**src/rtl/avmm_poll_master.sv**
```systemverilog
// Avalon-MM master: writes one command word to a slave, then polls a result register
// until the value holds steady for STABLE_COUNT comparisons or MAX_POLLS reads elapse.
module avmm_poll_master #(
  parameter int ADDR_W       = 2,
  parameter int DATA_W       = 32,
  parameter int POLL_GAP     = 4,
  parameter int STABLE_COUNT = 2,
  parameter int MAX_POLLS    = 1024
) (
  input  logic              clk,
  input  logic              reset_n,
  input  logic              start,
  input  logic [ADDR_W-1:0] cmd_addr,
  input  logic [DATA_W-1:0] cmd_data,
  input  logic [ADDR_W-1:0] res_addr,
  output logic              busy,
  output logic              done,
  output logic              timeout,
  output logic [DATA_W-1:0] result,
  output logic [ADDR_W-1:0] avm_address,
  output logic              avm_write,
  output logic [DATA_W-1:0] avm_writedata,
  output logic              avm_read,
  input  logic [DATA_W-1:0] avm_readdata,
  input  logic              avm_waitrequest
);
  localparam int PW = $clog2(MAX_POLLS + 1);
  localparam int SW = $clog2(STABLE_COUNT + 1);
  localparam int GW = $clog2(POLL_GAP + 1);

  typedef enum logic [2:0] {S_IDLE, S_WRITE, S_GAP, S_READ, S_FINISH} state_t;

  state_t            r_state;
  logic              r_busy, r_done, r_timeout, r_write, r_read, r_prev_valid;
  logic [DATA_W-1:0] r_result, r_writedata;
  logic [ADDR_W-1:0] r_address, r_res_addr;
  logic [PW-1:0]     r_poll;
  logic [SW-1:0]     r_stable;
  logic [GW-1:0]     r_gap;

  logic [PW-1:0]     w_poll_nxt;
  logic [SW-1:0]     w_stable_nxt;
  logic              w_stable_hit, w_poll_hit;

  // r_result always holds the previous read, so it doubles as the comparison value
  assign w_poll_nxt   = r_poll + PW'(1);
  assign w_stable_nxt = (r_prev_valid && (avm_readdata == r_result)) ? r_stable + SW'(1) : '0;
  assign w_stable_hit = (w_stable_nxt == SW'(STABLE_COUNT));
  assign w_poll_hit   = (w_poll_nxt == PW'(MAX_POLLS));

  always_ff @(posedge clk) begin
    if (!reset_n) begin
      r_state      <= S_IDLE;
      r_busy       <= 1'b0;
      r_done       <= 1'b0;
      r_timeout    <= 1'b0;
      r_write      <= 1'b0;
      r_read       <= 1'b0;
      r_prev_valid <= 1'b0;
      r_result     <= '0;
      r_writedata  <= '0;
      r_address    <= '0;
      r_res_addr   <= '0;
      r_poll       <= '0;
      r_stable     <= '0;
      r_gap        <= '0;
    end else begin
      case (r_state)
        S_IDLE: begin
          if (start) begin
            r_state      <= S_WRITE;
            r_busy       <= 1'b1;
            r_write      <= 1'b1;
            r_address    <= cmd_addr;
            r_writedata  <= cmd_data;
            r_res_addr   <= res_addr;
            r_result     <= '0;
            r_poll       <= '0;
            r_stable     <= '0;
            r_prev_valid <= 1'b0;
          end
        end
        S_WRITE: begin
          if (!avm_waitrequest) begin
            r_write <= 1'b0;
            r_gap   <= GW'(POLL_GAP);
            r_state <= S_GAP;
          end
        end
        S_GAP: begin
          if (r_gap == GW'(1)) begin
            r_read    <= 1'b1;
            r_address <= r_res_addr;
            r_state   <= S_READ;
          end else begin
            r_gap <= r_gap - GW'(1);
          end
        end
        S_READ: begin
          if (!avm_waitrequest) begin
            r_read       <= 1'b0;
            r_result     <= avm_readdata;
            r_poll       <= w_poll_nxt;
            r_stable     <= w_stable_nxt;
            r_prev_valid <= 1'b1;
            // stability wins when the last allowed read is also the stable one
            if (w_stable_hit) begin
              r_done  <= 1'b1;
              r_state <= S_FINISH;
            end else if (w_poll_hit) begin
              r_timeout <= 1'b1;
              r_state   <= S_FINISH;
            end else begin
              r_gap   <= GW'(POLL_GAP);
              r_state <= S_GAP;
            end
          end
        end
        S_FINISH: begin
          r_done    <= 1'b0;
          r_timeout <= 1'b0;
          r_busy    <= 1'b0;
          r_state   <= S_IDLE;
        end
        default: r_state <= S_IDLE;
      endcase
    end
  end

  assign busy          = r_busy;
  assign done          = r_done;
  assign timeout       = r_timeout;
  assign result        = r_result;
  assign avm_address   = r_address;
  assign avm_write     = r_write;
  assign avm_writedata = r_writedata;
  assign avm_read      = r_read;
endmodule

```
**config.mk**
```make
export PLATFORM = asap7
export DESIGN_NAME = avmm_poll_master
export DESIGN_NICKNAME = d
export VERILOG_FILES = /design/src/rtl/avmm_poll_master.sv
export SDC_FILE = /design/constraint.sdc
export NUM_CORES = 1
export LEC_CHECK = 0
export BUFFER_PORTS_ARGS = -buffer_cell BUFx2_ASAP7_75t_R
export CORE_ASPECT_RATIO = 0.5
export CORE_MARGIN = 0.75
export CORE_UTILIZATION = 55
export CORNER = TC
export CTS_BUF_LIST = BUFx4_ASAP7_75t_R
export CTS_CLUSTER_SIZE = 28
export DETAILED_ROUTE_END_ITERATION = 16
export PLACE_DENSITY = 0.89
export REMOVE_ABC_BUFFERS = 1
export SYNTH_ARGS = -nofsm -noshare
export SYNTH_HDL_FRONTEND = slang
export SYNTH_SLANG_ARGS = --single-unit
```
**constraint.sdc**
```tcl
# times in ps, capacitances in fF
create_clock -name clk -period 362 [get_ports clk]
set_clock_uncertainty 5 [all_clocks]
set_input_delay 36.2 -clock clk [delete_from_list [all_inputs] [get_ports clk]]
set_output_delay 36.2 -clock clk [all_outputs]
set_load 2 [all_outputs]
```
* Yosys cells after proc, flatten, opt, wreduce, memory -nomap -nowiden
Index checks and enable logic that the tools add are counted.
** Cells by class
- Mux-type cells :: 42
- Equal/unequal tests :: 17
- Reductions and logical operators :: 19
- Add/subtract/negate cells :: 3
** Operator list (count)
- 32-bit 2-to-1 mux :: 2
- 32-bit one-hot mux with 2 select lines :: 1
- 3-bit 2-to-1 mux :: 11
- 32-bit equality test :: 1
- 11-bit 2-to-1 mux :: 2
- 11-bit one-hot mux with 2 select lines :: 1
- 2-bit inequality test (second input constant) :: 9
- 3-bit AND reduction :: 5
- 1-bit one-hot mux with 2 select lines :: 6
- 3-bit one-hot mux with 4 select lines :: 1
- 2-bit nonzero test :: 6
- 11-bit by 1-bit adder with 11-bit output (second input constant) :: 1
- 11-bit equality test (second input constant) :: 1
- 1-bit 2-to-1 mux :: 10
- 2-bit 2-to-1 mux :: 5
- 3-bit one-hot mux with 3 select lines :: 1
- 2-bit one-hot mux with 2 select lines :: 2
- 4-bit AND reduction :: 2
- 3-bit by 1-bit equality test with 1-bit output (second input constant) :: 2
- 3-bit by 2-bit equality test with 1-bit output (second input constant) :: 2
- 6-bit AND reduction :: 1
- 2-bit AND reduction :: 2
- 3-bit equality test (second input constant) :: 1
- 3-bit logical NOT :: 1
- other kinds (5) :: 5
** Storage, ports and cells
- Register bits :: 93
- Output and inout bits :: 71

* Logic depth before layout (Yosys ltp)
Gate-level depths: netlist of the first run.
- Word-level depth :: 7
- Gate-level depth with buffers :: 9
- Gate-level depth less buffers :: 7

* Worst setup path after synthesis of the first run
Ideal clock, no wire load.
- Path type :: reg2reg
- From :: register r_result[20], in the netlist result[20]
- To :: register r_stable[1]
- Period minus slack after synthesis :: 310.6 ps
- Cell stages (with the launch flop) :: 8
- Arrival time :: 285.3 ps
- Setup slack :: 51.4 ps
- Cells stage by stage :: DFFHQNx1 > XOR2x1 > AND4x1 > AND5x1 > AND5x2 > AND5x2 > AO32x1 > AO32x2
** On the way
- Word-level cells in the longest chain between the ends :: 5
** RTL lines
- from (decl) :: RTL line 35 : logic [DATA_W-1:0] r_result, r_writedata;
- from (signal assigned) :: RTL line 102 : r_result <= avm_readdata;
- 32-bit equality test :: RTL line 47 : assign w_stable_nxt = (r_prev_valid && (avm_readdata == r_result)) ? r_stable + SW'(1) : '0;
- 1-bit logical AND :: RTL line 47
- 2-bit 2-to-1 mux :: RTL line 47
- 2-bit 2-to-1 mux :: RTL line 100 : if (!avm_waitrequest) begin
- 2-bit one-hot mux with 2 select lines :: RTL line 68 : case (r_state)
- to (signal assigned) :: RTL line 104 : r_stable <= w_stable_nxt;
- to (decl) :: RTL line 38 : logic [SW-1:0] r_stable;
No other way between the ends. The select of a mux whose other input is x is not followed.
A chain may end at the register's enable or synchronous reset.

* Worst setup path after layout of the first run
Same ends and word-level chain as after synthesis.

==> results.md, run 1 <==
- Maximum clock rate: 3080 MHz
- Period utilization: 89.5%
- Die height: 9.48 um
- Rows: 29
- Slowest cell on crit path: DFFHQNx1
- Antenna-violating nets left: 0
- Final Hold Fails: 0
- Vias: 5792
- Chip width: 17.4 um
- Routed wire length: 1.48 mm
- Final std cells w/o fill: 807
- Die area: 165 sq um
- Cts bufs inserted: 9
- Leakage: 80.6 nW
- Critical path's most frequent cell: AND5x2
- Post_cts resized: 0
- Uppermost layer routed: M5
- Placement Setup Slack: 35.4 ps
- Largest fanout on the critical path: 4
- First-pass GRT wire length: 2.43 mm
- Layout Area Growth over Synthesis: 21.9%
- Fin worst setup slack: 37.8 ps
- DRT M2 WL: 553 um
- Int Pwr: 449 uW
- Largest net degree at the start of global routing: 61
- Fin crit period: 324 ps
- DP HPWL: 1.04 mm
- IR drop worst, VDD: 0.00384 V
- Critical Path AT: 373 ps
- Placed cells: 746
- Core area: 125 sq um
- N_diodes: 0
- Final setup violation count: 0
- Clk Latency, worst-skew pair: 66 ps
- Maxcap violations: 0
- Mapped Area: 70.0 sq um
- Sequential power share: 52.0%
- Final Power: 633 uW
- WL M3: 675 um
- Worst Tran Pin Value: 97.3 ps
- Psw: 184 uW
- Fillers: 619
- Data required, critical path: 411 ps
- Layout cell share with drive strength beyond 1: 46.1%
- Family with the most delay on the worst path: simple AND/OR/NAND/NOR gates
- CTS tree: done
- Ys Warns: 1
- Unrepaired setup endpoints after global routing: no
- Clk pin slew, worst setup/hold paths: 30 ps
- Pwr Density: 7420 mW/mm^2
- Bufs and invs on worst path: 0
- Ports: 143
- IO Port Bufs: 142
- Mean Syn Cell Area: 0.122 sq um
- Placer Congestion: 0.563
- Clk pwr share: 27.1%
- Yosys reg bits: 93
- Net Sw Frac: 29.1%
- DRT Pass-1 Iters: 4
- Vias/cell: 7.18
- Clock buffer depth: 2
- GRT Overall Usage: 11.1%
- Commonest cells after routing, fill and taps aside: BUFx2, DFFHQNx1, INVx1
- Final nets: 816
- GRT overflow: 0
- WL M4: 183 um
- Cell Chain, Critical Path: XOR2x1, AND4x1, AND5x1, AND5x2, AND5x2, AO32x1, AO32x2
- Root Buffer: BUFx4
- WL/cell: 1.83 um
- Combinational Power Share: 20.9%
- DRC viols: 0
- Initial DRC count: 122
- Max-slew headroom: 69.6%
- Crit-path max cell delay: 73 ps
- CTS H-tree lvls: 3
- Hold Slack: 1.07 ps
- Seq/Total Area, Yosys: 38.8%
- Vias in the first global route: 5535
- Fin. max-slew vios: 0
- Crit path launch type: flop
- Critical path class: reg -> reg
- Commonest non-fill, non-tap cell in the layout: BUFx2
- Tightest Hold Check Type: in -> reg
- Outcome: finished clean
- Post-Synthesis Cells: 572
- Starting Density: 56.1%
- Crit path capture type: flop
- Clock Sinks: 93
- Count of different cell masters after synthesis: 31
## registers in the layout, summed over array words and instances (netlist names)
| register | flops |
|---|---|
| r_res_addr | 2 |
| r_stable | 2 |
| avm_address | 2 |
| result | 32 |
| done | 1 |
| avm_write | 1 |
| r_poll | 11 |
| timeout | 1 |
| r_state | 3 |
| r_prev_valid | 1 |
| r_gap | 3 |
| avm_writedata | 32 |
| busy | 1 |
| avm_read | 1 |
## timing repair
action	CTS	global route
setup buffers	0	0
hold endpoints to repair	36	9
hold buffers	36	9
## through the flow
| step | utilization, % | TNS, ps | area [sq um] |
|---|---|---|---|
| 6_report | 68.4 | 0 | 85.3 |
| 5_1_grt | 68.4 | 0 | 85.3 |
| 4_1_cts | 67.8 | 0 | 84.6 |
| 3_5_place_dp | 64.5 | 0 | 80.4 |
| 3_3_place_gp | 64.5 | 0 | 80.4 |
| 2_1_floorplan | - | -10490 | 67.2 |
## kinds of logic (layout without fill, tap and decap cells)
family          count (synthesis)  after routing  share of synthesized area (%)
compound gates                172            172                           25.8
simple gates                  163            163                           21.9
buf+inv                       127            304                           9.55
flops                          93             93                           38.8
xor+xnor                       17             17                           3.98
## cell usage after synthesis
cell / n / area, sq um
OR2x2: 7 / 0.612
AO21x1: 83 / 7.26
OR4x2: 1 / 0.117
AND2x2: 43 / 3.76
OR3x1: 10 / 0.875
OAI21x1: 10 / 1.17
AO32x2: 1 / 0.131
DFFHQNx1: 93 / 27.1
AOI211x1: 2 / 0.350
AND5x2: 3 / 0.875
NOR3x1: 1 / 0.160
AO32x1: 2 / 0.233
OR2x4: 1 / 0.117
AND3x1: 49 / 4.29
AND4x1: 12 / 1.22
OA22x2: 4 / 0.583
AOI21x1: 5 / 0.583
AOI22x1: 5 / 0.729
NAND2x1: 19 / 1.66
AND5x1: 5 / 0.583
NOR2x1: 10 / 0.875
OA21x2: 9 / 0.919
XOR2x1: 4 / 0.700
INVx1: 90 / 3.94
XOR2x2: 13 / 2.08
AO221x1: 1 / 0.146
BUFx4f: 1 / 0.117
AOI221x1: 1 / 0.204
OR4x1: 2 / 0.204
BUFx2: 36 / 2.62
OA211x2: 49 / 5.72
## power by group through the flow
stage          Combinational (mW)  Sequential [mW]  Clock, mW
2_1_floorplan              0.0762            0.344          0
3_3_place_gp                0.122            0.342          0
3_5_place_dp                0.123            0.342          0
4_1_cts                     0.130            0.329      0.174
5_1_grt                     0.138            0.330      0.181
6_report                    0.132            0.329      0.172
## worst paths after layout
| kind | from | end | slack (ps) | cells past startpoint |
|---|---|---|---|---|
| min reg2reg | done | done | 48 | 1 |
| max | result[20] | r_stable[1] | 38 | 7 |
| max reg2reg | result[20] | r_stable[1] | 38 | 7 |
| min | avm_readdata[23] | result[23] | 1 | 3 |
## area by class of cell
cell class / instances / area, sq um / share of cell area [%]
timing repair buffer: 198 / 14.8 / 17.3
inverter: 90 / 3.94 / 4.62
sequential: 93 / 27.1 / 31.8
clock inverter: 6 / 0.583 / 0.684
multi-input combinational: 352 / 36.2 / 42.4
tap: 58 / 1.69 / 1.98
clock buffer: 10 / 1.02 / 1.20
## worst reg2reg max path, delay by kind of cell (launching register included)
kind / cells / stage delay [ps]
flops: 1 / 73
xor+xnor: 1 / 30
simple gates: 4 / 147
compound gates: 2 / 57
## routing by layer
metal	track usage [%]	vias to the layer above
M7	0	-
M5	3.00	0
M3	21.7	430
M1	-	2284
M6	0	0
M2	25.1	2989
M4	3.96	89
Power figures use the tool's default switching activity.
==> inputs of run 2 (changes only) <==
--- a/config.mk
+++ b/config.mk
@@ -5,15 +5,16 @@
 export SDC_FILE = /design/constraint.sdc
 export NUM_CORES = 1
 export LEC_CHECK = 0
+export ABC_AREA = 1
 export BUFFER_PORTS_ARGS = -buffer_cell BUFx2_ASAP7_75t_R
 export CORE_ASPECT_RATIO = 0.5
 export CORE_MARGIN = 0.75
-export CORE_UTILIZATION = 55
+export CORE_UTILIZATION = 56
 export CORNER = TC
 export CTS_BUF_LIST = BUFx4_ASAP7_75t_R
 export CTS_CLUSTER_SIZE = 28
 export DETAILED_ROUTE_END_ITERATION = 16
-export PLACE_DENSITY = 0.89
+export PLACE_DENSITY = 0.9
 export REMOVE_ABC_BUFFERS = 1
 export SYNTH_ARGS = -nofsm -noshare
 export SYNTH_HDL_FRONTEND = slang
==> constraint.sdc (replaced) <==
# times in ps, capacitances in fF
create_clock -name clk -period 362 [get_ports clk]
set_clock_uncertainty 5 [all_clocks]
set_input_delay 36.2 -clock clk [delete_from_list [all_inputs] [get_ports clk]]
set_output_delay 36.2 -clock clk [all_outputs]
set_load 1 [all_outputs]
==> run 2 against run 1 <==
  * Utilization up 4.0 points
  * Register-to-register slack worse by 16 ps
  * Die area grew 1.7%
  * Critical path type unchanged
  * Largest cell class unchanged
  * Via count decreased by 1.1%
  * Global-route usage increased by 0.64 points
  * Clock power rose by 2%
  * Final cell count up 6.4%
==> results.md, run 2 <==
- Fin. max-slew vios: 0 (unchanged)
- Post_cts resized: 0 (unchanged)
- Data required, critical path: 409 ps (was 411 ps)
- Final nets: 868 (was 816)
- Root Buffer: BUFx4 (unchanged)
- Antenna-violating nets left: 0 (unchanged)
- Mean Syn Cell Area: 0.125 sq um (was 0.122 sq um)
- Worst reg-to-reg setup slack: 22 ps (was 38 ps)
- Hold Slack: 1.33 ps (was 1.07 ps)
- Top cells by count, synth: INVx1, DFFHQNx1, OA21x2 (was DFFHQNx1, INVx1, AO21x1)
- Largest net degree at the start of global routing: 67 (was 61)
- Outcome: finished clean (unchanged)
- Layout cell share with drive strength beyond 1: 51.1% (was 46.1%)
- Mapped Area: 72.6 sq um (was 70.0 sq um)
- Largest fanout on the critical path: 43 (was 4)
- Critical path class: reg -> reg (unchanged)
- Post-Synthesis Cells: 582 (was 572)
- Bufs and invs on worst path: 2 (was 0)
- Commonest cells after routing, fill and taps aside: BUFx2, INVx1, DFFHQNx1 (was BUFx2, DFFHQNx1, INVx1)
- Final Cell Area: 91.1 sq um (was 85.3 sq um)
- Final Power: 762 uW (was 633 uW)
- First-pass GRT wire length: 2.52 mm (was 2.43 mm)
- Crit path depth: 8 (was 7)
- WL/cell: 1.84 um (was 1.83 um)
- Period utilization: 93.8% (was 89.5%)
- Core Util, Final: 72.3% (was 68.4%)
- DRC viols: 0 (unchanged)
- RR Endpoint: r_poll[5] (was r_stable[1])
- Worst Tran Pin Value: 142 ps (was 97.3 ps)
- Initial DRC count: 105 (was 122)
- DRT M2 WL: 566 um (was 553 um)
- Top FF cell, synth: DFFHQNx1 (unchanged)
- Critical Path AT: 386 ps (was 373 ps)
- Family with the most delay on the worst path: simple AND/OR/NAND/NOR gates (unchanged)
- Crit path launch type: flop (unchanged)
- Commonest non-fill, non-tap cell in the layout: BUFx2 (unchanged)
- Routed wire length: 1.58 mm (was 1.48 mm)
- Layout Area Growth over Synthesis: 25.5% (was 21.9%)
- Final setup violation count: 0 (unchanged)
- Reg2Reg Launch Point: r_state[1] (was result[20])
- Clk Latency, worst-skew pair: 67 ps (was 66 ps)
- Clock Sinks: 93 (unchanged)
- Maxcap violations: 0 (unchanged)
- DRT Pass-1 Iters: 4 (unchanged)
- Post-Place Cell Area: 83.3 sq um (was 80.4 sq um)
- Starting Density: 57.6% (was 56.1%)
- IO Port Bufs: 142 (unchanged)
- WL M3: 766 um (was 675 um)
- Fin crit period: 340 ps (was 324 ps)
- Final TNS setup: 0 ps (unchanged)
- Final Hold Fails: 0 (unchanged)
- Cell Chain, Critical Path: INVx2, NAND2x2, NOR2x2, AND2x4, NOR2x2, INVx2, OA22x2, AOI211x1 (was XOR2x1, AND4x1, AND5x1, AND5x2, AND5x2, AO32x1, AO32x2)
- Post-synth ARST share: 0% (unchanged)
- Vias: 5728 (was 5792)
- Chip width: 17.6 um (was 17.4 um)
- Tightest Hold Check Type: in -> reg (unchanged)
- Pwr Density: 8370 mW/mm^2 (was 7420 mW/mm^2)
- Core area: 126 sq um (was 125 sq um)
- Clk pin slew, worst setup/hold paths: 31 ps (was 30 ps)
- GRT Overall Usage: 11.7% (was 11.1%)
- N_diodes: 0 (unchanged)
- Top-area cell type share of the netlist area: 37.3% (was 38.8%)
- Unrepaired setup endpoints after global routing: no (unchanged)
- Crit path launch: r_state[1] (was result[20])
- Count of different cell masters after synthesis: 36 (was 31)
- Ports: 143 (unchanged)
- Vias in the first global route: 5645 (was 5535)
- Reg2reg path depth: 8 (was 7)
- Largest cells by area after synthesis: DFFHQNx1, OA21x2, INVx1, AO22x1, NOR2x1 (was DFFHQNx1, AO21x1, OA211x2, AND3x1, INVx1)
- Die height: 9.55 um (was 9.48 um)
- Die area: 168 sq um (was 165 sq um)
- Leakage: 81.5 nW (was 80.6 nW)
- IR drop worst, VDD: 0.00337 V (was 0.00384 V)
- Slowest cell on crit path: DFFHQNx1 (unchanged)
- Clock buffer depth: 2 (unchanged)
- Crit-path max cell delay: 75 ps (was 73 ps)
- Yosys reg bits: 93 (unchanged)
- WL M4: 170 um (was 183 um)
- GRT overflow: 0 (unchanged)
- Cts bufs inserted: 9 (unchanged)
- CTS H-tree lvls: 3 (unchanged)
- Vias/cell: 6.67 (was 7.18)
- Seq/Total Area, Yosys: 37.3% (was 38.8%)
- CTS tree: done (unchanged)
- Largest area contributor in the netlist: DFFHQNx1 (unchanged)
- Max-slew headroom: 55.7% (was 69.6%)
- Ys Warns: 1 (unchanged)
- Placer Congestion: 0.552 (was 0.563)
- Crit path capture type: flop (unchanged)
- DP HPWL: 1.01 mm (was 1.04 mm)
- Maximum clock rate: 2940 MHz (was 3080 MHz)
- CP Capture Point: r_poll[5] (was r_stable[1])
- Most common cell in the netlist: INVx1 (was DFFHQNx1)
- Rows: 29 (unchanged)
[run 2: cell count changes after synthesis, sizes merged, moves of 21 or more]
cell,before,now
AO21,83,12
OA21,9,72
OA211,49,8
AND3,49,10
NOR2,10,48
AO22,0,32
NAND2,19,43
INV,90,111
[run 2: layout make-up]
class / count / area [sq um]
Tap cell: 58 / 1.69
Multi-Input combinational cell: 354 / 38.6
Timing Repair Buffer: 227 / 16.7
Inverter: 111 / 4.97
Clock inverter: 7 / 1.11
Fill cell: 580 / 34.9
Clock buffer: 9 / 0.919
Sequential cell: 93 / 27.1
[run 2: metal layers]
metal	up-vias	GRT usage, %	share of wire, %
M1	2297	-	-
M2	2983	24.4	36
M3	354	24.5	49
M4	92	4.74	11
M5	2	3.21	4.6
M6	0	0	0
M7	-	0	0
[run 2: cell families after synthesis]
kind of cell | count (synthesis) | synth area share, %
AO/OA/AOI/OAI | 166 | 25.9
XOR/XNOR | 23 | 5.08
buffers and inverters | 135 | 9.46
flip-flops | 93 | 37.3
AND/OR/NAND/NOR | 165 | 22.2
[run 2: worst register-to-register path, stage by stage, from the launching register on]
cell and delay, ps:
DFFHQNx1 75, INVx2 25, NAND2x2 22, NOR2x2 25, AND2x4 29, NOR2x2 56
INVx2 40, OA22x2 33, AOI211x1 14
[run 2: metrics by stage]
stage          setup slack [ps]  cells
2_1_floorplan             -68.0    558
3_3_place_gp               32.6    763
3_5_place_dp               26.1    763
4_1_cts                    22.1    846
5_1_grt                    6.21    859
6_report                   22.3    859
[run 2: how the worst min path moves through the flow]
stage                           startpoint          end  slack (ps)  cells after the start
final                      avm_readdata[6]    result[6]           1                      3
after detailed placement           timeout      timeout          48                      1
after floorplan                    reset_n  r_stable[0]          32                      2
after CTS                  avm_readdata[8]    result[8]         0.2                      3
after global routing      avm_readdata[28]   result[28]        -0.1                      3
after global placement                busy         busy          48                      1
[run 2: repair_timing]
| item | CTS | global route |
|---|---|---|
| setup buffers | 0 | 0 |
| hold buffers | 67 | 13 |
| endpoints found under the hold margin | 36 | 13 |
[run 2: power breakdown]
part / total (mW) / internal (mW) / switching [mW]
clock: 0.176 / 0.0567 / 0.119
combinational: 0.226 / 0.112 / 0.114
sequential: 0.360 / 0.345 / 0.0147
==> inputs of run 3 (changes only) <==
--- a/config.mk
+++ b/config.mk
@@ -14,8 +14,10 @@
 export CTS_BUF_LIST = BUFx4_ASAP7_75t_R
 export CTS_CLUSTER_SIZE = 28
 export DETAILED_ROUTE_END_ITERATION = 16
+export MAX_ROUTING_LAYER = M5
 export PLACE_DENSITY = 0.9
 export REMOVE_ABC_BUFFERS = 1
+export SKIP_CTS_REPAIR_TIMING = 1
 export SYNTH_ARGS = -nofsm -noshare
 export SYNTH_HDL_FRONTEND = slang
 export SYNTH_SLANG_ARGS = --single-unit
==> run 3 against run 2 <==
  * Via count grew 1.2%
  * Hold slack improved by 1.6 ps
  * Sequential power barely moved
  * Setup slack worse by 2.2 ps
  * Largest power group unchanged
  * Combinational power barely moved
  * Fmax shrank 0.63%
  * Count of clock-buffer cells in the layout unchanged
==> results.md, run 3 (same netlist as run 2, synthesis figures left out) <==
- M4 usage: 4.81% (was 4.74%)
- CTS tree: done (unchanged)
- WL M3: 760 um (was 766 um)
- Die height: 9.55 um (unchanged)
- Hold Slack: 2.90 ps (was 1.33 ps)
- Pwr Density: 8520 mW/mm^2 (was 8370 mW/mm^2)
- Final Hold Fails: 0 (unchanged)
- Largest fanout on the critical path: 43 (unchanged)
- DRT Pass-1 Iters: 4 (unchanged)
- Root Buffer: BUFx4 (unchanged)
- Data required, critical path: 409 ps (about the same)
- GR Layer Usage M2: 21.9% (was 24.4%)
- Clock buffer depth: 2 (unchanged)
- Leakage: 82.7 nW (was 81.5 nW)
- DP HPWL: 991 um (was 1.01 mm)
- Critical Path AT: 389 ps (was 386 ps)
- Fin. max-slew vios: 0 (unchanged)
- Rows: 29 (unchanged)
- Commonest cells after routing, fill and taps aside: BUFx2, INVx1, DFFHQNx1 (unchanged)
- CTS H-tree lvls: 3 (unchanged)
- Maxcap violations: 0 (unchanged)
- Outcome: finished clean (unchanged)
- Die area: 168 sq um (unchanged)
- Vias: 5799 (was 5728)
- Chip width: 17.6 um (unchanged)
- IR drop worst, VDD: 0.00379 V (was 0.00337 V)
- Routed wire length: 1.56 mm (was 1.58 mm)
- Final Power: 786 uW (was 762 uW)
- Initial DRC count: 82 (was 105)
- GRT Overall Usage: 12.9% (was 11.7%)
- Core area: 126 sq um (unchanged)
- Worst Tran Pin Value: 139 ps (was 142 ps)
- DRC viols: 0 (unchanged)
- GR Util M3: 18.8% (was 24.5%)
- Fin crit period: 342 ps (was 340 ps)
- First-pass GRT wire length: 2.17 mm (was 2.52 mm)
- WL M4: 167 um (was 170 um)
- Layout cell share with drive strength beyond 1: 51.7% (was 51.1%)
- Cts bufs inserted: 9 (unchanged)
- GRT overflow: 0 (unchanged)
- WL/cell: 1.80 um (was 1.84 um)
- Vias in the first global route: 5159 (was 5645)
- Max-slew headroom: 56.6% (was 55.7%)
- DRT M2 WL: 562 um (was 566 um)
- Final setup violation count: 0 (unchanged)
- Placer Congestion: 0.621 (was 0.552)
- Tightest Hold Check Type: in -> reg (unchanged)
- N_diodes: 0 (unchanged)
- Crit path capture type: flop (unchanged)
- Antenna-violating nets left: 0 (unchanged)
- Unrepaired setup endpoints after global routing: no (unchanged)
- Vias/cell: 6.67 (about the same)
- Final nets: 878 (was 868)
- Period utilization: 94.4% (was 93.8%)
- Clk pin slew, worst setup/hold paths: 34 ps (was 31 ps)
- Critical path class: reg -> reg (unchanged)
- Maximum clock rate: 2920 MHz (was 2940 MHz)
- Largest net degree at the start of global routing: 67 (unchanged)
- Clock Sinks: 93 (unchanged)
- Clk Latency, worst-skew pair: 69 ps (was 67 ps)
- IO Port Bufs: 142 (unchanged)
- Starting Density: 57.6% (unchanged)
- Commonest non-fill, non-tap cell in the layout: BUFx2 (unchanged)
- Crit path launch type: flop (unchanged)
- Peak-usage layer in the global routing report: M2 (was M3)
- Ports: 143 (unchanged)
- Layout Area Growth over Synthesis: 27.0% (was 25.5%)
[run 3: metrics by stage]
| step | setup WS (ps) | cell area [sq um] | setup TNS [ps] | cells | util, % |
|---|---|---|---|---|---|
| 2_1_floorplan | -68.0 | 70.7 | -2328 | 558 | - |
| 3_3_place_gp | 31.9 | 83.3 | 0 | 763 | 66.1 |
| 3_5_place_dp | 25.9 | 83.3 | 0 | 763 | 66.1 |
| 4_1_cts | 20.6 | 85.7 | 0 | 779 | 68.0 |
| 5_1_grt | 6.97 | 92.2 | 0 | 869 | 73.2 |
| 6_report | 20.1 | 92.2 | 0 | 869 | 73.2 |
[run 3: critical path, stage by stage (launching register included)]
cell,delay [ps]
DFFHQNx1,76
INVx2,26
NAND2x2,23
NOR2x2,25
AND2x4,29
NOR2x2,56
INVx2,36
OA22x2,33
AOI211x1,14
[run 3: routing by layer]
metal  up-vias  share of wire, %
M3         375                49
M5           0               4.5
M7           -                 0
M4          89                11
M2        3018                36
M1        2317                 -
M6           0                 0
[run 3: path summary, 6_finish.rpt]
path                        start  depth (start not counted)        end  slack, ps
hold reg to reg              busy                          1       busy         48
setup / recovery       r_state[1]                          8  r_poll[5]         20
hold / removal    avm_readdata[0]                          3  result[0]          3
setup reg to reg       r_state[1]                          8  r_poll[5]         20
[run 3: final cells by class]
type                       instances  area (sq um)
multi-input combinational        354          38.6
fill                             552          33.8
sequential                        93          27.1
timing repair buffer             237          17.4
inverter                         111          4.97
tap                               58          1.69
clock inverter                     7          1.50
clock buffer                       9         0.919
[run 3: power breakdown]
| group | switching [mW] | total, mW | leakage, nW | internal [mW] |
|---|---|---|---|---|
| Sequential | 0.0147 | 0.360 | 20.7 | 0.345 |
| Clock | 0.134 | 0.197 | 2.45 | 0.0635 |
| Combinational | 0.115 | 0.229 | 59.6 | 0.114 |
| Total | 0.264 | 0.786 | 82.7 | 0.522 |
